Note: the PDK is modified. The flow below ran on IHP SG13G2 with a modified .lib file, in which the cells' delays, pin capacitances and power were randomly rescaled. The results are therefore not those of the original IHP SG13G2. The other PDK files (.lef, .gds, wire RC) are unchanged.

==> src/rtl/nibble_seq_adder_pkg.sv <==
// Shared constants for the nibble-serial adder: slice width and FSM state encoding.
package nibble_seq_adder_pkg;

    localparam int NIB_W = 4;

    typedef enum logic [1:0] {
        S_IDLE = 2'd0,
        S_RUN  = 2'd1,
        S_DONE = 2'd2
    } state_e;

endpackage

==> src/rtl/nibble_seq_adder_if.sv <==
// Request/result bundle between one requester (master) and the nibble-serial adder (slave).
interface nibble_seq_adder_if #(
    parameter int NIBBLES = 4
);
    localparam int W = 4 * NIBBLES;

    logic         start;
    logic         sub;
    logic [W-1:0] a;
    logic [W-1:0] b;
    logic         ci;
    logic         busy;
    logic         done;
    logic [W-1:0] sum;
    logic         co;
    logic         ov;

    modport master (
        output start, sub, a, b, ci,
        input  busy, done, sum, co, ov
    );

    modport slave (
        input  start, sub, a, b, ci,
        output busy, done, sum, co, ov
    );

endinterface

==> src/rtl/nibble_seq_adder_add4.sv <==
// Purely combinational 4-bit ripple-carry slice, reused once per nibble by the sequencer.
module add4 (
    input  logic [3:0] a_i,
    input  logic [3:0] b_i,
    input  logic       ci_i,
    output logic [3:0] s_o,
    output logic       co_o
);

    assign {co_o, s_o} = {1'b0, a_i} + {1'b0, b_i} + {4'b0000, ci_i};

endmodule

==> src/rtl/nibble_seq_adder.sv <==
// Wide add/subtract built from one add4 slice stepped LS nibble first, carry held between steps.
module nibble_seq_adder
    import nibble_seq_adder_pkg::*;
#(
    parameter int NIBBLES = 4
) (
    input  logic              clk,
    input  logic              rst,
    nibble_seq_adder_if.slave bus
);

    localparam int                W        = NIB_W * NIBBLES;
    localparam int                IDX_W    = $clog2(NIBBLES + 1);
    localparam logic [IDX_W-1:0] LAST_IDX = IDX_W'(NIBBLES - 1);

    state_e           state_q, state_d;
    logic [IDX_W-1:0] idx_q, idx_d;
    logic [W-1:0]     opa_q, opa_d;
    logic [W-1:0]     opb_q, opb_d;
    logic [W-1:0]     sum_q, sum_d;
    logic             carry_q, carry_d;
    logic             co_q, co_d;
    logic             ov_q, ov_d;

    logic [NIB_W-1:0] slice_a, slice_b, slice_s;
    logic             slice_co;

    always_comb begin
        slice_a = opa_q[NIB_W*int'(idx_q) +: NIB_W];
        slice_b = opb_q[NIB_W*int'(idx_q) +: NIB_W];
    end

    add4 u_add4 (
        .a_i  (slice_a),
        .b_i  (slice_b),
        .ci_i (carry_q),
        .s_o  (slice_s),
        .co_o (slice_co)
    );

    always_comb begin
        // NOTE: every next-state signal gets a hold default first, so no path through the case infers a latch.
        state_d = state_q;
        idx_d   = idx_q;
        opa_d   = opa_q;
        opb_d   = opb_q;
        sum_d   = sum_q;
        carry_d = carry_q;
        co_d    = co_q;
        ov_d    = ov_q;

        case (state_q)
            S_IDLE: begin
                if (bus.start) begin
                    // Subtraction is a + ~b + 1, so the inverted B and forced carry are latched here.
                    opa_d   = bus.a;
                    opb_d   = bus.sub ? ~bus.b : bus.b;
                    carry_d = bus.sub | bus.ci;
                    sum_d   = '0;
                    idx_d   = '0;
                    state_d = S_RUN;
                end
            end
            S_RUN: begin
                sum_d[NIB_W*int'(idx_q) +: NIB_W] = slice_s;
                carry_d = slice_co;
                idx_d   = idx_q + IDX_W'(1);
                if (idx_q == LAST_IDX) begin
                    co_d    = slice_co;
                    ov_d    = (opa_q[W-1] ~^ opb_q[W-1]) & (slice_s[NIB_W-1] ^ opa_q[W-1]);
                    idx_d   = '0;
                    state_d = S_DONE;
                end
            end
            S_DONE: state_d = S_IDLE;
            default: state_d = S_IDLE;
        endcase
    end

    always_ff @(posedge clk) begin
        // NOTE: sequential state uses non-blocking assignments so every register samples pre-edge values.
        if (rst) begin
            state_q <= S_IDLE;
            idx_q   <= '0;
            opa_q   <= '0;
            opb_q   <= '0;
            sum_q   <= '0;
            carry_q <= 1'b0;
            co_q    <= 1'b0;
            ov_q    <= 1'b0;
        end else begin
            state_q <= state_d;
            idx_q   <= idx_d;
            opa_q   <= opa_d;
            opb_q   <= opb_d;
            sum_q   <= sum_d;
            carry_q <= carry_d;
            co_q    <= co_d;
            ov_q    <= ov_d;
        end
    end

    assign bus.busy = (state_q != S_IDLE);
    assign bus.done = (state_q == S_DONE);
    assign bus.sum  = sum_q;
    assign bus.co   = co_q;
    assign bus.ov   = ov_q;

endmodule

==> src/flat_wrapper.sv <==
// flat-port wrapper written by rule: the top's interface ports become plain ports
module nibble_seq_adder_flat import nibble_seq_adder_pkg::*;
#(
    parameter int NIBBLES = 4
)
  (clk, rst, bus_start, bus_sub, bus_a, bus_b, bus_ci, bus_busy, bus_done, bus_sum, bus_co, bus_ov);
  nibble_seq_adder_if #(.NIBBLES(NIBBLES)) bus_i ();
  input  logic clk;
  input  logic rst;
  input wire logic [$bits(bus_i.start)-1:0] bus_start;
  input wire logic [$bits(bus_i.sub)-1:0] bus_sub;
  input wire logic [$bits(bus_i.a)-1:0] bus_a;
  input wire logic [$bits(bus_i.b)-1:0] bus_b;
  input wire logic [$bits(bus_i.ci)-1:0] bus_ci;
  output wire logic [$bits(bus_i.busy)-1:0] bus_busy;
  output wire logic [$bits(bus_i.done)-1:0] bus_done;
  output wire logic [$bits(bus_i.sum)-1:0] bus_sum;
  output wire logic [$bits(bus_i.co)-1:0] bus_co;
  output wire logic [$bits(bus_i.ov)-1:0] bus_ov;
  assign bus_i.start = bus_start;
  assign bus_i.sub = bus_sub;
  assign bus_i.a = bus_a;
  assign bus_i.b = bus_b;
  assign bus_i.ci = bus_ci;
  assign bus_busy = bus_i.busy;
  assign bus_done = bus_i.done;
  assign bus_sum = bus_i.sum;
  assign bus_co = bus_i.co;
  assign bus_ov = bus_i.ov;
  nibble_seq_adder #(.NIBBLES(NIBBLES)) u_core (.clk(clk), .rst(rst), .bus(bus_i));
endmodule
==> config.mk <==
export PLATFORM = ihp-sg13g2
export DESIGN_NAME = nibble_seq_adder_flat
export DESIGN_NICKNAME = d
export VERILOG_FILES = /design/src/rtl/nibble_seq_adder_pkg.sv /design/src/rtl/nibble_seq_adder_if.sv /design/src/rtl/nibble_seq_adder_add4.sv /design/src/rtl/nibble_seq_adder.sv /design/src/flat_wrapper.sv
export SDC_FILE = /design/constraint.sdc
export NUM_CORES = 1
export LEC_CHECK = 0
export ABC_AREA = 1
export BUFFER_PORTS_ARGS = -buffer_cell sg13g2_buf_4
export CORE_ASPECT_RATIO = 1.2
export CORE_MARGIN = 35
export CORE_UTILIZATION = 42
export DETAILED_ROUTE_END_ITERATION = 10
export LIB_FILES = /design/modified/sg13g2_stdcell_typ_1p20V_25C.lib
export PLACE_DENSITY = 0.67
export SETUP_SLACK_MARGIN = 0.3
export SKIP_LAST_GASP = 1
export SYNTH_ARGS = -nofsm -noshare
export SYNTH_HDL_FRONTEND = slang
export SYNTH_SLANG_ARGS = --single-unit
==> constraint.sdc <==
create_clock -name clk -period 1.1 [get_ports clk]
set_input_delay 0.165 -clock clk [delete_from_list [all_inputs] [get_ports clk]]
set_output_delay 0.165 -clock clk [all_outputs]
set_load 0.01 [all_outputs]
==> ihp-sg13g2_excerpts/config.mk <==
# Excerpt of ihp-sg13g2/config.mk
# The design's config.mk overrides what is set with ?=.
export DONT_USE_CELLS += \
sg13g2_lgcp_1 \
sg13g2_sighold \
sg13g2_slgcp_1 \
sg13g2_dfrbp_2
export IO_PLACER_V ?= Metal2
export IO_PLACER_H ?= Metal3
export CORE_MARGIN ?= 17.5
export PLACE_DENSITY ?= 0.65
export MIN_ROUTING_LAYER    ?= Metal2
export MAX_ROUTING_LAYER    ?= Metal5
==> ihp-sg13g2_excerpts/tech.lef <==
# Excerpt of ihp-sg13g2/lef/sg13g2_tech.lef
LAYER Metal2
  TYPE ROUTING ;
  DIRECTION VERTICAL ;
  PITCH 0.48 ;
  WIDTH 0.20 ;
END Metal2
LAYER Metal3
  TYPE ROUTING ;
  DIRECTION HORIZONTAL ;
  PITCH 0.42 ;
  WIDTH 0.20 ;
END Metal3
LAYER Metal4
  TYPE ROUTING ;
  DIRECTION VERTICAL ;
  PITCH 0.48 ;
  WIDTH 0.20 ;
END Metal4
LAYER Metal5
  TYPE ROUTING ;
  DIRECTION HORIZONTAL ;
  PITCH 0.42 ;
  WIDTH 0.20 ;
END Metal5
# Excerpt of ihp-sg13g2/lef/sg13g2_stdcell.lef
SITE CoreSite
  CLASS CORE ;
  SIZE 0.48 BY 3.78 ;
END CoreSite
==> ihp-sg13g2_excerpts/setRC.tcl <==
# Excerpt of ihp-sg13g2/setRC.tcl
# Resistance in kohm and capacitance in pF, per um of wire. Final timing uses extracted values instead.
set_layer_rc -layer Metal2 -resistance 2.53519E-03 -capacitance 1.69121E-04
set_layer_rc -layer Metal3 -resistance 1.54329E-03 -capacitance 1.82832E-04
set_layer_rc -layer Metal4 -resistance 6.31424E-04 -capacitance 1.66454E-04
set_layer_rc -layer Metal5 -resistance 6.84051E-04 -capacitance 8.57431E-05
set_wire_rc -signal -resistance 2.07259E-03 -capacitance 1.73072E-04
set_wire_rc -clock -resistance 2.48603E-03 -capacitance 1.44812E-04
==> ihp-sg13g2_excerpts/modified/cells.lib <==
/* modified .lib (not the original values) */
/* Excerpt of the modified library that the flow read. It holds, for a selection of cell families,
   the type with the most instances after synthesis of the first run. Some cells of the worst setup
   path after layout of the first run are included. Some of that path's arcs have their delay table,
   with only the index points near the path's slews and loads. Where several tables fit an arc's
   edges, the slowest sets its delay; tables that set no delay on this path are left out. The other
   tables are samples, cut to their first index points. Other cells, attributes and tables are
   omitted. */
/* /design/modified/sg13g2_stdcell_typ_1p20V_25C.lib (modified) */
library (sg13g2_stdcell_typ_1p20V_25C) {
  delay_model : table_lookup;
  capacitive_load_unit (1,pf);
  leakage_power_unit : "1pW";
  time_unit : "1ns";
  voltage_unit : "1V";
  input_threshold_pct_fall : 50;
  input_threshold_pct_rise : 50;
  nom_voltage : 1.2;
  output_threshold_pct_fall : 50;
  output_threshold_pct_rise : 50;
  slew_lower_threshold_pct_fall : 20;
  slew_lower_threshold_pct_rise : 20;
  slew_upper_threshold_pct_fall : 80;
  slew_upper_threshold_pct_rise : 80;
  power_lut_template (POWER_7x7ds1) {
    variable_1 : input_transition_time;
    variable_2 : total_output_net_capacitance;
  }
  lu_table_template (TIMING_DELAY_7x7ds1) {
    variable_1 : input_net_transition;
    variable_2 : total_output_net_capacitance;
  }
  power_lut_template (passive_POWER_7x1ds1) {
    variable_1 : input_transition_time;
  }
  cell (sg13g2_a21oi_1) {
    area : 9.072;
    cell_leakage_power : 162.557;
    pin (Y) {
      direction : "output";
      function : "!((A1*A2)+B1)";
      internal_power () {
        related_pin : "B1";
        rise_power (POWER_7x7ds1) {
          index_1 ("0.0186, 0.0966");
          index_2 ("0.001, 0.0234");
          values ( \
            "0.00231502, 0.00277691", \
            "0.00225366, 0.00252001" \
          );
        }
      }
    }
    pin (A1) {
      direction : "input";
      capacitance : 0.00268239;
    }
    pin (A2) {
      direction : "input";
      capacitance : 0.00271405;
    }
    pin (B1) {
      direction : "input";
      capacitance : 0.00256168;
    }
  }
  cell (sg13g2_a21oi_2) {
    area : 14.5152;
    pin (Y) {
      direction : "output";
      function : "!((A1*A2)+B1)";
      timing () {
        related_pin : "A2";
        timing_sense : negative_unate;
        timing_type : combinational;
        cell_rise (TIMING_DELAY_7x7ds1) {
          index_1 ("0.0186, 0.0966");
          index_2 ("0.001, 0.0468, 0.078");
          values ( \
            "0.0458959, 0.167151, 0.248448", \
            "0.0706937, 0.19697, 0.278382" \
          );
        }
      }
    }
    pin (A1) {
      direction : "input";
      capacitance : 0.00517361;
    }
    pin (A2) {
      direction : "input";
      capacitance : 0.00541145;
    }
    pin (B1) {
      direction : "input";
      capacitance : 0.0050197;
    }
  }
  cell (sg13g2_and2_1) {
    area : 9.072;
    cell_leakage_power : 183.021;
    pin (X) {
      direction : "output";
      function : "(A*B)";
      timing () {
        related_pin : "A";
        timing_sense : positive_unate;
        timing_type : combinational;
        cell_fall (TIMING_DELAY_7x7ds1) {
          index_1 ("0.0186, 0.0966, 0.174");
          index_2 ("0.001, 0.0234");
          values ( \
            "0.0377749, 0.0752397", \
            "0.0602581, 0.0986568", \
            "0.0742715, 0.113744" \
          );
        }
      }
    }
    pin (A) {
      direction : "input";
      capacitance : 0.00330533;
    }
    pin (B) {
      direction : "input";
      capacitance : 0.00329696;
    }
  }
  cell (sg13g2_buf_1) {
    area : 7.2576;
    cell_leakage_power : 221.737;
    pin (X) {
      direction : "output";
      function : "A";
    }
    pin (A) {
      direction : "input";
      capacitance : 0.00208232;
    }
  }
  cell (sg13g2_buf_2) {
    area : 9.072;
    pin (X) {
      direction : "output";
      function : "A";
      timing () {
        related_pin : "A";
        timing_sense : positive_unate;
        timing_type : combinational;
        cell_rise (TIMING_DELAY_7x7ds1) {
          index_1 ("0.0966, 0.174");
          index_2 ("0.001, 0.0468");
          values ( \
            "0.0738716, 0.130131", \
            "0.0930091, 0.150439" \
          );
        }
      }
    }
    pin (A) {
      direction : "input";
      capacitance : 0.00240972;
    }
  }
  cell (sg13g2_dfrbpq_1) {
    area : 48.9888;
    cell_leakage_power : 1021.03;
    pin (Q) {
      direction : "output";
      function : "IQ";
    }
    pin (CLK) {
      direction : "input";
      capacitance : 0.00315744;
      internal_power () {
        rise_power (passive_POWER_7x1ds1) {
          index_1 ("0.0186, 0.0966");
          values ( \
            "0.00706995, 0.00682272" \
          );
        }
      }
    }
    pin (D) {
      direction : "input";
      capacitance : 0.00161837;
    }
    pin (RESET_B) {
      direction : "input";
      capacitance : 0.00579879;
    }
    ff (IQ,IQN) {
      clear : "RESET_B'";
      clocked_on : "CLK";
      next_state : "D";
    }
  }
  cell (sg13g2_dfrbpq_2) {
    area : 50.8032;
    pin (Q) {
      direction : "output";
      function : "IQ";
      timing () {
        related_pin : "CLK";
        timing_sense : non_unate;
        timing_type : rising_edge;
        cell_rise (TIMING_DELAY_7x7ds1) {
          index_1 ("0.0186, 0.0966, 0.174");
          index_2 ("0.001, 0.0468");
          values ( \
            "0.102162, 0.145939", \
            "0.125067, 0.168839", \
            "0.140736, 0.184498" \
          );
        }
      }
    }
    pin (CLK) {
      direction : "input";
      capacitance : 0.00316813;
    }
    pin (D) {
      direction : "input";
      capacitance : 0.00162254;
    }
    pin (RESET_B) {
      direction : "input";
      capacitance : 0.00584902;
    }
    ff (IQ,IQN) {
      clear : "RESET_B'";
      clocked_on : "CLK";
      next_state : "D";
    }
  }
  cell (sg13g2_inv_1) {
    area : 5.4432;
    cell_leakage_power : 110.886;
    pin (Y) {
      direction : "output";
      function : "!(A)";
    }
    pin (A) {
      direction : "input";
      capacitance : 0.00272408;
    }
  }
  cell (sg13g2_inv_4) {
    area : 10.8864;
    pin (Y) {
      direction : "output";
      function : "!(A)";
      timing () {
        related_pin : "A";
        timing_sense : negative_unate;
        timing_type : combinational;
        cell_fall (TIMING_DELAY_7x7ds1) {
          index_1 ("0.0186, 0.0966, 0.174");
          index_2 ("0.001, 0.0936, 0.156");
          values ( \
            "0.0108973, 0.0483166, 0.0716518", \
            "0.0214268, 0.0788436, 0.104229", \
            "0.0267557, 0.10159, 0.131566" \
          );
        }
      }
    }
    pin (A) {
      direction : "input";
      capacitance : 0.01066;
    }
  }
  cell (sg13g2_nand2_1) {
    area : 7.2576;
    cell_leakage_power : 86.1203;
    pin (Y) {
      direction : "output";
      function : "!(A*B)";
    }
    pin (A) {
      direction : "input";
      capacitance : 0.00294365;
    }
    pin (B) {
      direction : "input";
      capacitance : 0.00303768;
    }
  }
  cell (sg13g2_nand2_2) {
    area : 10.8864;
    pin (Y) {
      direction : "output";
      function : "!(A*B)";
      timing () {
        related_pin : "A";
        timing_sense : negative_unate;
        timing_type : combinational;
        cell_fall (TIMING_DELAY_7x7ds1) {
          index_1 ("0.0186, 0.0966");
          index_2 ("0.001, 0.0468, 0.078");
          values ( \
            "0.0297021, 0.137481, 0.208634", \
            "0.0520707, 0.181777, 0.253794" \
          );
        }
      }
    }
    pin (A) {
      direction : "input";
      capacitance : 0.00570345;
    }
    pin (B) {
      direction : "input";
      capacitance : 0.00582739;
    }
  }
  cell (sg13g2_nor2_1) {
    area : 7.2576;
    cell_leakage_power : 120.239;
    pin (Y) {
      direction : "output";
      function : "!(A+B)";
    }
    pin (A) {
      direction : "input";
      capacitance : 0.00307109;
    }
    pin (B) {
      direction : "input";
      capacitance : 0.00294825;
    }
  }
  cell (sg13g2_nor3_2) {
    area : 16.3296;
    pin (Y) {
      direction : "output";
      function : "!(A+B+C)";
      timing () {
        related_pin : "B";
        timing_sense : negative_unate;
        timing_type : combinational;
        cell_rise (TIMING_DELAY_7x7ds1) {
          index_1 ("0.0186, 0.0966, 0.174");
          index_2 ("0.001, 0.0468");
          values ( \
            "0.0562868, 0.234374", \
            "0.0776419, 0.259685", \
            "0.0903103, 0.282467" \
          );
        }
      }
    }
    pin (A) {
      direction : "input";
      capacitance : 0.00581729;
    }
    pin (B) {
      direction : "input";
      capacitance : 0.00580932;
    }
    pin (C) {
      direction : "input";
      capacitance : 0.00562757;
    }
  }
  cell (sg13g2_o21ai_1) {
    area : 9.072;
    cell_leakage_power : 170.964;
    pin (Y) {
      direction : "output";
      function : "!((A1+A2)*B1)";
      timing () {
        related_pin : "B1";
        timing_sense : negative_unate;
        timing_type : combinational;
        when : "(!A1 * A2)";
        cell_rise (TIMING_DELAY_7x7ds1) {
          index_1 ("0.0186, 0.0966, 0.174");
          index_2 ("0.001, 0.0234");
          values ( \
            "0.0180858, 0.0716655", \
            "0.0344945, 0.101607", \
            "0.0431335, 0.12658" \
          );
        }
      }
      internal_power () {
        related_pin : "B1";
        rise_power (POWER_7x7ds1) {
          index_1 ("0.0186, 0.0966");
          index_2 ("0.001, 0.0234, 0.039");
          values ( \
            "0.0012946, 0.00168719, 0.00168136", \
            "0.00117737, 0.00150676, 0.00153655" \
          );
        }
      }
    }
    pin (A1) {
      direction : "input";
      capacitance : 0.00374242;
    }
    pin (A2) {
      direction : "input";
      capacitance : 0.00370807;
    }
    pin (B1) {
      direction : "input";
      capacitance : 0.00356269;
    }
  }
  cell (sg13g2_tiehi) {
    area : 7.2576;
    cell_leakage_power : 54.5821;
    pin (L_HI) {
      direction : "output";
      function : "1";
    }
  }
  cell (sg13g2_xor2_1) {
    area : 14.5152;
    cell_leakage_power : 182.969;
    pin (X) {
      direction : "output";
      function : "(A^B)";
      timing () {
        related_pin : "A";
        timing_sense : non_unate;
        timing_type : combinational;
        cell_rise (TIMING_DELAY_7x7ds1) {
          index_1 ("0.0186, 0.0966");
          index_2 ("0.001, 0.0234");
          values ( \
            "0.0616625, 0.2002", \
            "0.0917066, 0.234955" \
          );
        }
      }
    }
    pin (A) {
      direction : "input";
      capacitance : 0.00597508;
    }
    pin (B) {
      direction : "input";
      capacitance : 0.00534103;
    }
  }
}
Results with the modified .lib:
### Word-level counts from Yosys, hierarchy flattened

Cells that the tools add are included.

* flip-flop bits (word level): 56
* input port bits: 37
* output and inout bits: 20
* word-level logic and storage cells: 45

* equality and inequality tests: 5
* bitwise logic cells: 5
* reduce and logical (&&, ||, !) cells: 7
* add/subtract/negate cells: 4
* mux-type cells: 12
* shifts and indexed selects: 4

Operators by type and width (count)
* $neg 5->33: 1
* $shift 4x33->16 const A: 1
* $shiftx 4x33->16: 1
* $mux 16: 2
* $pmux 16 s2: 1
* $shiftx 16x6->4: 2
* $bwmux 16: 1
* $not 16->16: 1
* $reduce_and 2->1: 4
* $mux 3: 2
* $pmux 3 s2: 1
* $add 4x4->5: 1
* $add 5x1->5: 1
* $mux 2: 2
* $pmux 2 s2: 1
* $reduce_bool 2->1: 2
* $add 3x1->3 const B: 1
* $eq 3x2->1 const B: 1
* $eq 2x1->1 const B: 1
* $eq 2x2->1 const B: 1
* $logic_not 2->1: 1
* $ne 2x1->1 const B: 1
* $ne 2x2->1 const B: 1
* $pmux 1 s2: 1
* 5 further kinds: 5

### Logic depth before layout (Yosys ltp)

Gate-level depths: netlist of the first run.

* depth in word-level cells: 6
* gate-level depth with buffers: 16
* gate-level depth less buffers: 16

### Hierarchy

A second synthesis of the first run with hierarchy kept.

* cell total of the unflattened synthesis: 337
* area total of the unflattened synthesis: 5230.3 sq um

By module, submodules not included
* nibble_seq_adder: area an instance 4981.7 sq um, seq. area each 2743.4 sq um, instances 1, cells each 312
* add4: area an instance 248.6 sq um, seq. area each 0.0 sq um, instances 1, cells each 25

### Worst setup path after synthesis of the first run

Ideal clock, no wire load.

* kind: register -> register
* from: reg u_core.idx_q[0]
* to: reg u_core.ov_q (netlist: u_core.bus.ov)
* data arrival time: 1007 ps
* cell stages (with the launch flop): 15
* buffers on the path: 1
* period minus slack after synthesis: 1078 ps
* library setup time: 71 ps
* required time: 1029 ps
* slack: 22 ps
* cells stage by stage: dfrbpq_1 -> buf_8 -> nor2_2 -> nand2_1 -> o21ai_1 -> nor2_2 -> nor2b_1 -> o21ai_1 -> a21oi_1 -> o21ai_1 -> a21oi_1 -> nor2_2 -> nand2_1 -> nor2b_1 -> nor2b_2

* longest elaborated chain between the ends: 5
* elaborated cells between the ends (all ways): 8
* classes of those cells: add/sub: 2; eq/ne: 1; shift: 2; bitwise: 2; reduce/logical: 1

Ends and longest elaborated chain
* start: declaration: line nibble_seq_adder.sv:17 `logic [IDX_W-1:0] idx_q, idx_d;`
* start signal: assignment: line nibble_seq_adder.sv:93 `idx_q <= idx_d;`
* $shiftx 16x6->4 (on tied branches): line nibble_seq_adder.sv:29, nibble_seq_adder.sv:30
* $add 4x4->5: line nibble_seq_adder_add4.sv:10 `assign {co_o, s_o} = {1'b0, a_i} + {1'b0, b_i} + {4'b0000, ci_i};`
* $add 5x1->5: line nibble_seq_adder_add4.sv:10
* $xor 1x1->1: line nibble_seq_adder.sv:70 `ov_d = (opa_q[W-1] ~^ opb_q[W-1]) & (slice_s[NIB_W-1] ^ opa_q[W-1]);`
* $and 1x1->1: line nibble_seq_adder.sv:70
* end signal: assignment: line nibble_seq_adder.sv:99 `ov_q <= ov_d;`
* end: declaration: line nibble_seq_adder.sv:23 `logic ov_q, ov_d;`

Parallel ways exist; a longest one is shown, timed or not.
A chain may end at the register's enable or synchronous reset.

### Worst setup path after layout of the first run

* from: reg u_core.idx_q[1]
* to: reg u_core.sum_q[11] (netlist: u_core.bus.sum[11])

* longest elaborated chain between the ends: 6
* elaborated cells between the ends (all ways): 9
* classes of those cells: add/sub: 3; shift: 4; mux: 2

Ends and longest elaborated chain
* $shiftx 16x6->4 (on tied branches): line nibble_seq_adder.sv:29, nibble_seq_adder.sv:30
* $add 4x4->5: line nibble_seq_adder_add4.sv:10
* $add 5x1->5: line nibble_seq_adder_add4.sv:10
* $shiftx 4x33->16: line nibble_seq_adder.sv:65 `sum_d[NIB_W*int'(idx_q) +: NIB_W] = slice_s;`
* $bwmux 16 *: line nibble_seq_adder.sv:65
* $pmux 16 s2 *: line nibble_seq_adder.sv:52 `case (state_q)`
* end signal: assignment: line nibble_seq_adder.sv:96 `sum_q <= sum_d;`
* end: declaration: line nibble_seq_adder.sv:20 `logic [W-1:0] sum_q, sum_d;`

Every way passes the cells marked *; elsewhere a longest branch is shown, timed or not.

### Cells and area after synthesis of the first run, for the excerpt's cell types

Instances and area
* dfrbpq_1: count 56, area of all instances 2743.4 sq um
* inv_1: count 53, area of all instances 288.5 sq um
* a21oi_1: count 50, area of all instances 453.6 sq um
* o21ai_1: count 50, area of all instances 453.6 sq um
* nor2_1: count 40, area of all instances 290.3 sq um
* nand2_1: count 32, area of all instances 232.2 sq um
* xor2_1: count 16, area of all instances 232.2 sq um
* buf_1: count 16, area of all instances 116.1 sq um
* and2_1: count 5, area of all instances 45.4 sq um
* nor3_2: count 3, area of all instances 49.0 sq um
* nand2_2: count 3, area of all instances 32.7 sq um
* a21oi_2: count 2, area of all instances 29.0 sq um
* tiehi: count 1, area of all instances 7.3 sq um
* other types (10): count 44, area of all instances 469.2 sq um
* total: count 371, area of all instances 5442.5 sq um

### Worst setup path after layout of the first run, arc by arc

Extracted parasitics: loads include the wires, and delays are computed at the effective capacitance, not at the whole load.

* kind: register -> register
* clock arrival at the launching flip-flop: 0.1799 ns

Arcs
* dfrbpq_2: arc CLK to Q, edge in and out rise to rise, wire delay to the input 0.0000 ns, input transition 0.0411 ns, output load 0.0324 pF, arc delay 0.1386 ns, output arrival 0.3185 ns
* inv_4: arc A to Y, edge in and out rise to fall, wire delay to the input 0.0002 ns, input transition 0.0467 ns, output load 0.0197 pF, arc delay 0.0236 ns, output arrival 0.3424 ns
* nor2_2: arc A to Y, edge in and out fall to rise, wire delay to the input 0.0001 ns, input transition 0.0168 ns, output load 0.0268 pF, arc delay 0.1000 ns, output arrival 0.4425 ns
* buf_1: arc A to X, edge in and out rise to rise, wire delay to the input 0.0003 ns, input transition 0.1089 ns, output load 0.0069 pF, arc delay 0.0820 ns, output arrival 0.5249 ns
* nand2_2: arc B to Y, edge in and out rise to fall, wire delay to the input 0.0001 ns, input transition 0.0315 ns, output load 0.0042 pF, arc delay 0.0478 ns, output arrival 0.5727 ns
* o21ai_1: arc B1 to Y, edge in and out fall to rise, wire delay to the input 0.0000 ns, input transition 0.0314 ns, output load 0.0093 pF, arc delay 0.0415 ns, output arrival 0.6142 ns
* nor2_2: arc A to Y, edge in and out rise to fall, wire delay to the input 0.0001 ns, input transition 0.0854 ns, output load 0.0121 pF, arc delay 0.0569 ns, output arrival 0.6712 ns
* and2_1: arc A to X, edge in and out fall to fall, wire delay to the input 0.0001 ns, input transition 0.0358 ns, output load 0.0066 pF, arc delay 0.0521 ns, output arrival 0.7234 ns
* nor3_2: arc B to Y, edge in and out fall to rise, wire delay to the input 0.0001 ns, input transition 0.0206 ns, output load 0.0083 pF, arc delay 0.0853 ns, output arrival 0.8088 ns
* o21ai_1: arc A1 to Y, edge in and out rise to fall, wire delay to the input 0.0001 ns, input transition 0.0768 ns, output load 0.0093 pF, arc delay 0.0717 ns, output arrival 0.8806 ns
* a21oi_2: arc A1 to Y, edge in and out fall to rise, wire delay to the input 0.0000 ns, input transition 0.0519 ns, output load 0.0156 pF, arc delay 0.0876 ns, output arrival 0.9682 ns
* nor3_2: arc C to Y, edge in and out rise to fall, wire delay to the input 0.0002 ns, input transition 0.0791 ns, output load 0.0075 pF, arc delay 0.0424 ns, output arrival 1.0109 ns
* nor2_2: arc A to Y, edge in and out fall to rise, wire delay to the input 0.0001 ns, input transition 0.0290 ns, output load 0.0266 pF, arc delay 0.1037 ns, output arrival 1.1146 ns
* buf_2: arc A to X, edge in and out rise to rise, wire delay to the input 0.0004 ns, input transition 0.1086 ns, output load 0.0080 pF, arc delay 0.0854 ns, output arrival 1.2005 ns
* nand2_2: arc A to Y, edge in and out rise to fall, wire delay to the input 0.0001 ns, input transition 0.0249 ns, output load 0.0094 pF, arc delay 0.0514 ns, output arrival 1.2520 ns
* a21oi_2: arc A2 to Y, edge in and out fall to rise, wire delay to the input 0.0001 ns, input transition 0.0781 ns, output load 0.0046 pF, arc delay 0.0746 ns, output arrival 1.3268 ns

* data arrival time: 1.3268 ns
* required time: 1.2087 ns
* slack: -0.1181 ns

Results with the modified .lib:
==> impl_results.md, run 1 <==
- Final min period: about 1200 ps
- Die height: 195 um
- Seq pwr share: 56.9%
- Iteration-0 DRC count of the detailed router: 127
- Die area: roughly 0.034 mm2
- Total Routed Length: between 10000 and 15000 um
- CP startpoint kind: flop
- FF+latch count, synth: 56
- Final hold slack: 97.4 ps
- DRT Pass-1 Iters: 4
- Skew-Pair Late Insertion Delay: 180 ps
- Clock buffer depth: 2
- Dominant cell type by area after synthesis: dfrbpq_1
- Hpwl dp: 9940 um
- Maximum number of pins on one net before global-route repair: 9
- Global-route usage over all layers: around 4.7%
- I/O pin cnt: 57
- Area fraction of the dominant cell type after synthesis: 50.4%
- Num rows: 32
- Max Transition Viols Final: 0
- Count leader, synth: dfrbpq_1
- Status: finished with violations
- CP max stage delay: 140 ps
- MaxCap Viol Count: 0
- Core Util, Final: between 50% and 60%
- ANT nets after route: 0
- Top cell by count, worst path: nor2_2
- Antenna violations before repair: 0
- Pins over their fanout limit: 0
- Worst VDD drop: 5.03 mV
- Reg2Reg Launch Point: u_core.idx_q[1]$_SDFFE_PP0P_
- Crit-path cells: inv_4 -> nor2_2 -> buf_1 -> nand2_2 -> o21ai_1 -> nor2_2 -> and2_1 -> nor3_2 -> o21ai_1 -> a21oi_2 -> nor3_2 -> nor2_2 -> buf_2 -> nand2_2 -> a21oi_2
- Synth top area cells: dfrbpq_1 (50%), a21oi_1 (8.3%), o21ai_1 (8.3%), nor2_1 (5.3%), inv_1 (5.3%)
- Hold path endpoint: u_core.idx_q[1]$_SDFFE_PP0P_
- R2r setup slk: -120 ps
- Vias/cell: 5.23
- Global route overflow: 0
- Fin. Hold Viols: 0
- DR WL Metal4: 322 um
- Failing checks: setup timing
- I/O Buffers: 56
- Yosys warns: 1
- Final WS setup: -118 ps
- Slowest CP cell: dfrbpq_2
- N_diodes: 0
- Sw Ratio: 25.9%
- Crit path capture type: flop
- Metal3 WL: 4980 um
- Worst R2R End: u_core.bus.sum[11]$_SDFFE_PP0P_
- First-pass GRT wire length: about 19000 um
- Core ar.: around 0.013 mm2
- Worst endpoint required time: 1210 ps
- Area Overhead vs Synth: 35.6%
- Cts hold-fix bufs: 0
- Register area share after synthesis: 50.4%
- CTS Buf Count: 9
- R2R cell count: 15
- Sinks on the clock net: between 50 and 60
- Top FF cell, synth: dfrbpq_1
- CP Launch Point: u_core.idx_q[1]$_SDFFE_PP0P_
- Die X: 174 um
- Min-delay src: rst
- Tapcells: 0
- Internal power: 2.48 mW
- Total Nets Final: 586
- Fmax: 821 MHz
- CP Max Fanout: 6
- Slew headroom: 87.1%
- Vias: 2897
- Worst hold path depth: 2
- P_sw: 0.863 mW
- Setup Viol. Count Final: 11
- CTS tree: done
- Post-Synthesis Cells: around 370
- Setup TNS: -684 ps
- Yosys cell types: 23
- Initial Util: 43.4%
- LEAKAGE: 413 nW
- CTS root buffer: buf_4
- Power Dens Cells: approximately 450 mW/mm2
- Routed length per instance: 21.8 um
- Number of global-route vias before repair: slightly below 3000
- GPL Wtd Cong: 0.518
- Overall Power: 3.34 mW
- H-tree depth: 3
- Part of the cycle the worst path needs: 111%
- Share of cells above drive strength 1: a little over a fifth
- Unrepaired setup endpoints after global routing: yes
- DRC: 0
- CP Class: reg -> reg
- Slew @ Worst Pin: 324 ps
- Logic gate share of total power: 18.1%
- Worst Clk Skew: 4.38 ps
- Top cells by count, synth: dfrbpq_1 (56), inv_1 (53), a21oi_1 (50), o21ai_1 (50), nor2_1 (40)
- CTS clk-pin slew, worst paths: 40 ps
- Synth Cell Area: about 0.0054 mm2
- Clock network power share: 25.0%
- Arrival time worst endpoint: approximately 1300 ps
- Metal2 Wirelength: 6750 um
- Syn Area/Cell: 14.7 um2
- Hold WC Path Type: in -> reg
==> cell type report <==
cell class                      instances  area, um2
Tie cell                               56        406
Fill cell                             709       5160
Clock buffer                           16        181
Timing Repair Buffer                  129       1370
Multi-Input combinational cell        243       2380
Inverter                               54        303
Sequential cell                        56       2750
==> metal layers <==
metal | GRT usage (%) | share of wire [%] | vias up
Metal1 | - | - | 1571
Metal2 | 12.1 | 56 | 1278
Metal3 | 7.33 | 41 | 48
Metal4 | 0 | 2.7 | 0
Metal5 | 0 | 0 | -
==> worst max-delay path by stage <==
stage                                      endpoint  cells after the start
floorplan                u_core.bus.ov$_SDFFE_PP0P_                     14
global placement     u_core.bus.sum[6]$_SDFFE_PP0P_                     13
detailed placement       u_core.bus.ov$_SDFFE_PP0P_                     15
CTS                      u_core.bus.ov$_SDFFE_PP0P_                     14
global route        u_core.bus.sum[11]$_SDFFE_PP0P_                     15
finish              u_core.bus.sum[11]$_SDFFE_PP0P_                     15
==> cells in the final DEF, fill, tap and decap left out, types with 8 or more instances in the layout <==
cell      instances
dfrbpq_1         54
buf_4            66
xor2_1           16
nand2_1          19
buf_2            10
nor2_1           36
nand2_2          16
o21ai_1          50
nor2_2            8
buf_1            69
inv_1            51
tiehi            56
a21oi_1          45
a22oi_1          19
==> sequential cells by signal (all words and copies together), names as in the netlist <==
| signal | flops |
|---|---|
| u_core.bus.co | 1 |
| u_core.carry_q | 1 |
| u_core.bus.sum | 16 |
| u_core.opa_q | 16 |
| u_core.idx_q | 3 |
| u_core.state_q | 2 |
| u_core.opb_q | 16 |
| u_core.bus.ov | 1 |
==> what timing repair did <==
item | CTS | global route
setup buffers | 11 | 5
gates resized for setup | 16 | 18
setup endpoints to repair | 45 | 43
pin swaps | 21 | 21
==> worst max-delay path: cells and delay by family, from the launching register on <==
family | cells | cell delay [ps]
and+or+nand+nor | 8 | 540
AOI/OAI and AO/OA | 4 | 270
buffers and inverters | 3 | 190
DFF | 1 | 140
==> cell families after synthesis <==
logic type / after synthesis / synth area share [%]
xor gates and xnor gates: 17 / 4.53
AOI/OAI and AO/OA: 121 / 21.0
buffers and inverters: 71 / 8.00
and+or+nand+nor: 105 / 15.9
DFF: 56 / 50.4
other: 1 / 0.133
==> power by group through the flow <==
stage | logic (mW) | registers [mW] | clock network [mW]
2_1_floorplan | 0.325 | 1.90 | 0
5_1_grt | 0.673 | 1.91 | 0.927
4_1_cts | 0.574 | 1.90 | 0.862
3_3_place_gp | 0.536 | 1.92 | 0
6_report | 0.604 | 1.90 | 0.834
3_5_place_dp | 0.547 | 1.92 | 0
==> metrics by stage <==
step                      setup slack (ps)  instances  area, um2
after detailed placement             -83.4        522       6940
after global routing                  -193        554       7380
after global placement               -38.0        522       6940
final                                 -118        554       7380
after CTS                            -65.4        549       7280
after floorplan                       30.2        426       5860
(Power assumes the default switching activity.)
==> run 2, diff against run 1 <==
MAX_ROUTING_LAYER = Metal4   (was default)
SYNTH_HIERARCHICAL = 1   (was default)
Results with the modified .lib:
==> impl_results.md, run 2 <==
- Global-route usage over all layers: 6.31% (+1.6 points)
- Power Dens Cells: 473 mW/mm2 (+4.5%)
- Skew-Pair Late Insertion Delay: 180 ps (about the same)
- CP Max Fanout: 8 (+2)
- I/O pin cnt: 57 (unchanged)
- Yosys cell types: 24 (+4.3%)
- Worst Clk Skew: 3.94 ps (-0.441 ps)
- Syn Area/Cell: 15.5 um2 (+5.8%)
- CTS root buffer: buf_4
- Count leader, synth: a21oi_1
- R2R cell count: 17 (+2)
- CTS tree: done
- Fin. Hold Viols: 0 (unchanged)
- Iteration-0 DRC count of the detailed router: 95 (-25%)
- MaxCap Viol Count: 0 (unchanged)
- Pins over their fanout limit: 0 (unchanged)
- Commonest non-fill, non-tap cell in the layout: buf_4
- Clock buffer depth: 2 (unchanged)
- Total Nets Final: 534 (-8.9%)
- Hold path endpoint: u_core/state_q[0]$_SDFFE_PP0P_
- Overall Power: 3.35 mW (+0.33%)
- Total Routed Length: 11000 um (-8.7%)
- Top cells by count, synth: a21oi_1 (68), dfrbpq_1 (56), inv_1 (49), o21ai_1 (41), nor2_1 (27)
- Slew headroom: 92.3% (+5.2 points)
- H-tree depth: 3 (unchanged)
- Share of cells above drive strength 1: 25.3% (+3.5 points)
- Final hold slack: 101 ps (+4.09 ps)
- Max Transition Viols Final: 0 (unchanged)
- Global route overflow: 0 (unchanged)
- Die X: 172 um (-1.2%)
- Cts hold-fix bufs: 0 (unchanged)
- FF+latch count, synth: 56 (unchanged)
- CP Class: reg -> reg
- Synth Cell Area: 0.00523 mm2 (-3.9%)
- Setup TNS: -1050 ps (-367 ps)
- Final WS setup: -121 ps (-2.52 ps)
- Crit path capture type: flop
- Top FF cell, synth: dfrbpq_1
- Number of global-route vias before repair: 2661 (-9.6%)
- Dominant cell type by area after synthesis: dfrbpq_1
- Reg2Reg Launch Point: u_core/idx_q[0]$_SDFFE_PP0P_
- I/O Buffers: 56 (unchanged)
- Fmax: 819 MHz (-0.21%)
- CP startpoint kind: flop
- Num rows: 31 (-3.1%)
- Tapcells: 0 (unchanged)
- Die area: 0.0330 mm2 (-2.4%)
- Post-Synthesis Cells: 337 (-9.2%)
- First-pass GRT wire length: 17000 um (-8.4%)
- Sinks on the clock net: 56 (unchanged)
- DRC: 0 (unchanged)
- Core Util, Final: 59.4% (+0.56 points)
- Arrival time worst endpoint: 1330 ps (about the same)
- Part of the cycle the worst path needs: 111% (+0.23 points)
- R2r setup slk: -120 ps (about the same)
- Unrepaired setup endpoints after global routing: yes
- Hpwl dp: 8970 um (-9.7%)
- GPL Wtd Cong: 0.631 (+22%)
- N_diodes: 0 (unchanged)
- Worst VDD drop: 5.27 mV (+4.8%)
- Worst hold path depth: 2 (unchanged)
- Failing checks: setup timing
- Register area share after synthesis: 52.5% (+2.0 points)
- Grt peak-use layer: Metal2
- Final instance area: 0.00709 mm2 (-4.0%)
- Vias/cell: 5.15 (-1.6%)
- Most frequent cells in the layout: buf_4 (65), a21oi_1 (57), tiehi (56), dfrbpq_1 (54), buf_1 (49)
- Non-filler cells, final: 502 (-9.4%)
- GR Util Metal2: 12.1% (+0.033 points)
- Maximum number of pins on one net before global-route repair: 9 (unchanged)
- Antenna violations before repair: 0 (unchanged)
- Final min period: 1220 ps (+2.52 ps)
- Status: finished with violations
- Slew @ Worst Pin: 193 ps (-131 ps)
- Area fraction of the dominant cell type after synthesis: 52.5% (+2.0 points)
- Vias: 2583 (-11%)
- Core ar.: 0.0119 mm2 (-4.9%)
- DRT Pass-1 Iters: 4 (unchanged)
- ANT nets after route: 0 (unchanged)
- Synth top area cells: dfrbpq_1 (52%), a21oi_1 (12%), o21ai_1 (7.1%), inv_1 (5.1%), xor2_1 (5.0%)
- CTS clk-pin slew, worst paths: 40 ps (about the same)
- Routed length per instance: 21.9 um (+0.78%)
- LEAKAGE: 394 nW (-4.6%)
- CTS Buf Count: 9 (unchanged)
- Die height: 192 um (-1.3%)
- Place WS: -102 ps (-18.6 ps)
- Post-Place Cells: 480 (-8.0%)
- GR Layer Usage Metal4: 0% (unchanged)
- Metal3 Track Usage GR: 6.68% (-0.65 points)
- Area Overhead vs Synth: 35.4%
- Hold WC Path Type: in -> reg
- Worst endpoint required time: 1210 ps (about the same)
- Initial Util: 43.9% (+0.47 points)
- Worst R2R End: u_core/bus.sum[12]$_SDFFE_PP0P_
- Placed instance area: 0.00673 mm2 (-3.1%)
- Setup Viol. Count Final: 15 (+4)
- Yosys warns: 5 (+4)
- Min-delay src: rst
run 2: cell count changes after synthesis, moves of 3 or more:
cell	before	now
nand2_1	32	6
a21oi_1	50	68
nor2_1	40	27
nor2b_1	4	17
o21ai_1	50	41
buf_1	16	9
nor3_1	9	3
buf_2	0	4
inv_1	53	49
a22oi_1	19	16
and2_1	5	2
run 2: cells by family (layout without fill, tap and decap cells):
family	count (synthesis)	count (layout)	synth area share, %
flip-flops	56	56	52.5
AND/OR/NAND/NOR	67	67	11.1
other	1	56	0.139
buffers and inverters	67	177	8.29
AO/OA/AOI/OAI	126	126	22.5
XOR/XNOR	20	20	5.55
run 2: critical path: stages, from the launching register on:
cell and delay, ps:
dfrbpq_2 120, buf_2 60, nor2_2 60, buf_8 70
a22oi_1 80, a21oi_2 100, nor2_2 50, buf_1 50
buf_1 50, buf_1 50, buf_1 40, buf_1 50
nor2b_1 60, xnor2_1 100, inv_2 60, nor2_2 60
a21oi_2 30, nor2b_1 60
run 2: layout make-up:
cell class | count | area [um2]
Inverter | 51 | 299
Fill cell | 684 | 4840
Multi-Input combinational cell | 213 | 2170
Clock buffer | 16 | 181
Sequential cell | 56 | 2750
Tie cell | 56 | 406
Timing Repair Buffer | 110 | 1280
run 2: worst max-delay path by stage:
stage	start	endpoint	slack, ps	cells past startpoint
2_1_floorplan	u_core/idx_q[0]$_SDFFE_PP0P_	u_core/bus.ov$_SDFFE_PP0P_	-0.1	17
3_3_place_gp	u_core/idx_q[0]$_SDFFE_PP0P_	u_core/carry_q$_SDFFE_PP0P_	-40	14
3_5_place_dp	u_core/idx_q[0]$_SDFFE_PP0P_	u_core/carry_q$_SDFFE_PP0P_	-100	14
4_1_cts	u_core/idx_q[0]$_SDFFE_PP0P_	u_core/carry_q$_SDFFE_PP0P_	-110	14
5_1_grt	u_core/idx_q[0]$_SDFFE_PP0P_	u_core/bus.sum[15]$_SDFFE_PP0P_	-210	16
6_report	u_core/idx_q[0]$_SDFFE_PP0P_	u_core/bus.sum[12]$_SDFFE_PP0P_	-120	17
run 2: timing repair:
item / CTS / global route
pin swaps: 16 / 2
endpoints found under the hold margin: 0 / 0
setup endpoints to repair: 32 / 42
setup buffers: 6 / 0
resized for setup: 26 / 6
run 2: where the power goes:
group          switching [mW]  internal (mW)
registers              0.0528           1.85
logic                   0.352          0.262
clock network           0.452          0.375
total                   0.857           2.49
run 2: layer usage:
metal | up-vias | routed length [um] | share of wire (%)
Metal2 | 1109 | 6170 | 56
Metal5 | - | 0 | 0
Metal1 | 1423 | - | -
Metal4 | 0 | 240 | 2.2
Metal3 | 51 | 4600 | 42
==> run 3, diff against run 2 <==
CORE_UTILIZATION = 50   (was 42)
PLACE_DENSITY = 0.78   (was 0.67)
Results with the modified .lib:
==> impl_results.md, run 3 (synthesis gave the netlist of run 2 again) <==
- Worst VDD drop: 10.4 mV (+97%)
- Min-delay src: rst
- Area Overhead vs Synth: 38.3%
- Worst Clk Skew: 4.72 ps (+0.783 ps)
- Iteration-0 DRC count of the detailed router: 185 (+95%)
- CTS clk-pin slew, worst paths: 40 ps (about the same)
- Reg2Reg Launch Point: u_core/idx_q[0]$_SDFFE_PP0P_
- Die X: 163 um (-4.9%)
- Slowest CP cell: dfrbpq_2
- Pins over their fanout limit: 0 (unchanged)
- CP Class: reg -> reg
- R2r setup slk: -110 ps (about the same)
- Die height: 182 um (-5.3%)
- Cts hold-fix bufs: 0 (unchanged)
- Worst R2R End: u_core/bus.sum[5]$_SDFFE_PP0P_
- Worst hold path depth: 2 (unchanged)
- Worst endpoint required time: 1220 ps (about the same)
- LEAKAGE: 280 nW (-29%)
- Final min period: 1210 ps (-12.0 ps)
- Antenna violations before repair: 0 (unchanged)
- Top cell by count, worst path: buf_1
- First-pass GRT wire length: 18000 um (+6.2%)
- MaxCap Viol Count: 0 (unchanged)
- Overall Power: 3.42 mW (+2.2%)
- Part of the cycle the worst path needs: 110% (-1.1 points)
- Hpwl dp: 9340 um (+4.1%)
- Final hold slack: 100 ps (-1.12 ps)
- GR Util Metal2: 14.2% (+2.0 points)
- Number of global-route vias before repair: 2761 (+3.8%)
- CTS tree: done
- Grt peak-use layer: Metal2
- I/O Buffers: 56 (unchanged)
- Core ar.: 0.00986 mm2 (-17%)
- DRC: 0 (unchanged)
- Final WS setup: -109 ps (+12.0 ps)
- Commonest non-fill, non-tap cell in the layout: buf_4
- Setup TNS: -1120 ps (-64.0 ps)
- Clock buffer depth: 2 (unchanged)
- Total Routed Length: 11900 um (+8.4%)
- Vias: 2753 (+6.6%)
- Global route overflow: 0 (unchanged)
- Hold path endpoint: u_core/state_q[0]$_SDFFE_PP0P_
- H-tree depth: 3 (unchanged)
- DRT Pass-1 Iters: 4 (unchanged)
- Global-route usage over all layers: 7.37% (+1.1 points)
- I/O pin cnt: 57 (unchanged)
- Crit-path cells: inv_4 -> nor2_2 -> buf_1 -> buf_1 -> buf_2 -> buf_1 -> buf_1 -> buf_1 -> buf_1 -> buf_1 -> buf_1 -> buf_1 -> buf_2 -> buf_8 -> buf_1 -> a21oi_2 -> a21oi_1 -> nor2b_1
- CTS root buffer: buf_4
- Crit path capture type: flop
- CP startpoint kind: flop
- GPL Wtd Cong: 0.625 (-0.81%)
- Place WS: -80.9 ps (+21.1 ps)
- Power Dens Cells: 473 mW/mm2 (+0.11%)
- GR Layer Usage Metal4: 0.294% (+0.29 points)
- Skew-Pair Late Insertion Delay: 180 ps (about the same)
- Total Nets Final: 546 (+2.2%)
- Hold WC Path Type: in -> reg
- Num rows: 28 (-9.7%)
- Die area: 0.0297 mm2 (-10%)
- Unrepaired setup endpoints after global routing: yes
- R2R cell count: 18 (+1)
- Maximum number of pins on one net before global-route repair: 9 (unchanged)
- Initial Util: 53.1% (+9.2 points)
- CTS Buf Count: 9 (unchanged)
- CP max stage delay: 140 ps (+20 ps)
- Slew @ Worst Pin: 232 ps (+39.1 ps)
- N_diodes: 0 (unchanged)
- Vias/cell: 5.36 (+4.1%)
- Status: finished with violations
- Placed instance area: 0.00667 mm2 (-0.92%)
- Tapcells: 0 (unchanged)
- Routed length per instance: 23.2 um (+5.9%)
- Most frequent cells in the layout: buf_4 (65), tiehi (56), buf_1 (53), dfrbpq_1 (53), a21oi_1 (52)
- Slew headroom: 90.7% (-1.6 points)
- Max Transition Viols Final: 0 (unchanged)
- Fmax: 827 MHz (+1.0%)
- Share of cells above drive strength 1: 27.6% (+2.3 points)
- Setup Viol. Count Final: 17 (+2)
- CP Max Fanout: 4 (-4)
- ANT nets after route: 0 (unchanged)
- Arrival time worst endpoint: 1330 ps (about the same)
- Final instance area: 0.00724 mm2 (+2.1%)
- Metal3 Track Usage GR: 7.60% (+0.92 points)
- Sinks on the clock net: 56 (unchanged)
- Fin. Hold Viols: 0 (unchanged)
- Failing checks: setup timing
-- run 3: changes by cell type in the layout (fill, tap and decap cells not counted), sizes merged --
cell	change
buf	+12
-- run 3: repair_timing --
item | in CTS | in global routing
resized for setup | 22 | 25
setup endpoints to repair | 27 | 30
pin swaps | 15 | 12
cloned | 0 | 0
setup buffers | 22 | 5
-- run 3: routing by layer --
layer / vias up / routed length, um
Metal5: - / 0
Metal3: 89 / 4630
Metal4: 0 / 635
Metal1: 1442 / -
Metal2: 1222 / 6670
-- run 3: where the power goes --
part	internal [mW]	switching (mW)
clock network	0.375	0.459
registers	1.85	0.0534
logic	0.294	0.387
total	2.52	0.900
-- run 3: layout make-up --
type / instances / area [um2]
Inverter: 51 / 305
Fill cell: 467 / 2620
Multi-Input combinational cell: 213 / 2190
Sequential cell: 56 / 2750
Tie cell: 56 / 406
Clock buffer: 16 / 181
Timing Repair Buffer: 122 / 1400
-- run 3: worst max path at each step --
stage,start,to,slack (ps),depth (start not counted)
2_1_floorplan,u_core/idx_q[0]$_SDFFE_PP0P_,u_core/bus.ov$_SDFFE_PP0P_,-0.1,17
3_3_place_gp,u_core/idx_q[1]$_SDFFE_PP0P_,u_core/bus.sum[7]$_SDFFE_PP0P_,-9,16
3_5_place_dp,u_core/idx_q[0]$_SDFFE_PP0P_,u_core/bus.sum[15]$_SDFFE_PP0P_,-80,17
4_1_cts,u_core/idx_q[1]$_SDFFE_PP0P_,u_core/bus.ov$_SDFFE_PP0P_,-40,17
5_1_grt,u_core/idx_q[0]$_SDFFE_PP0P_,u_core/bus.sum[7]$_SDFFE_PP0P_,-180,18
6_report,u_core/idx_q[0]$_SDFFE_PP0P_,u_core/bus.sum[5]$_SDFFE_PP0P_,-110,18
-- run 3: critical path, delay by kind of cell (launching register included) --
family,cells,cell delay (ps)
AND/OR/NAND/NOR,2,90
AO/OA/AOI/OAI,2,160
buffers and inverters,14,750
flip-flops,1,140
-- run 3: metrics by stage --
stage          utilization [%]  std cells
3_5_place_dp              67.6        471
5_1_grt                   73.4        514
3_3_place_gp              67.6        471
6_report                  73.4        514
2_1_floorplan                -        392
4_1_cts                   72.1        509
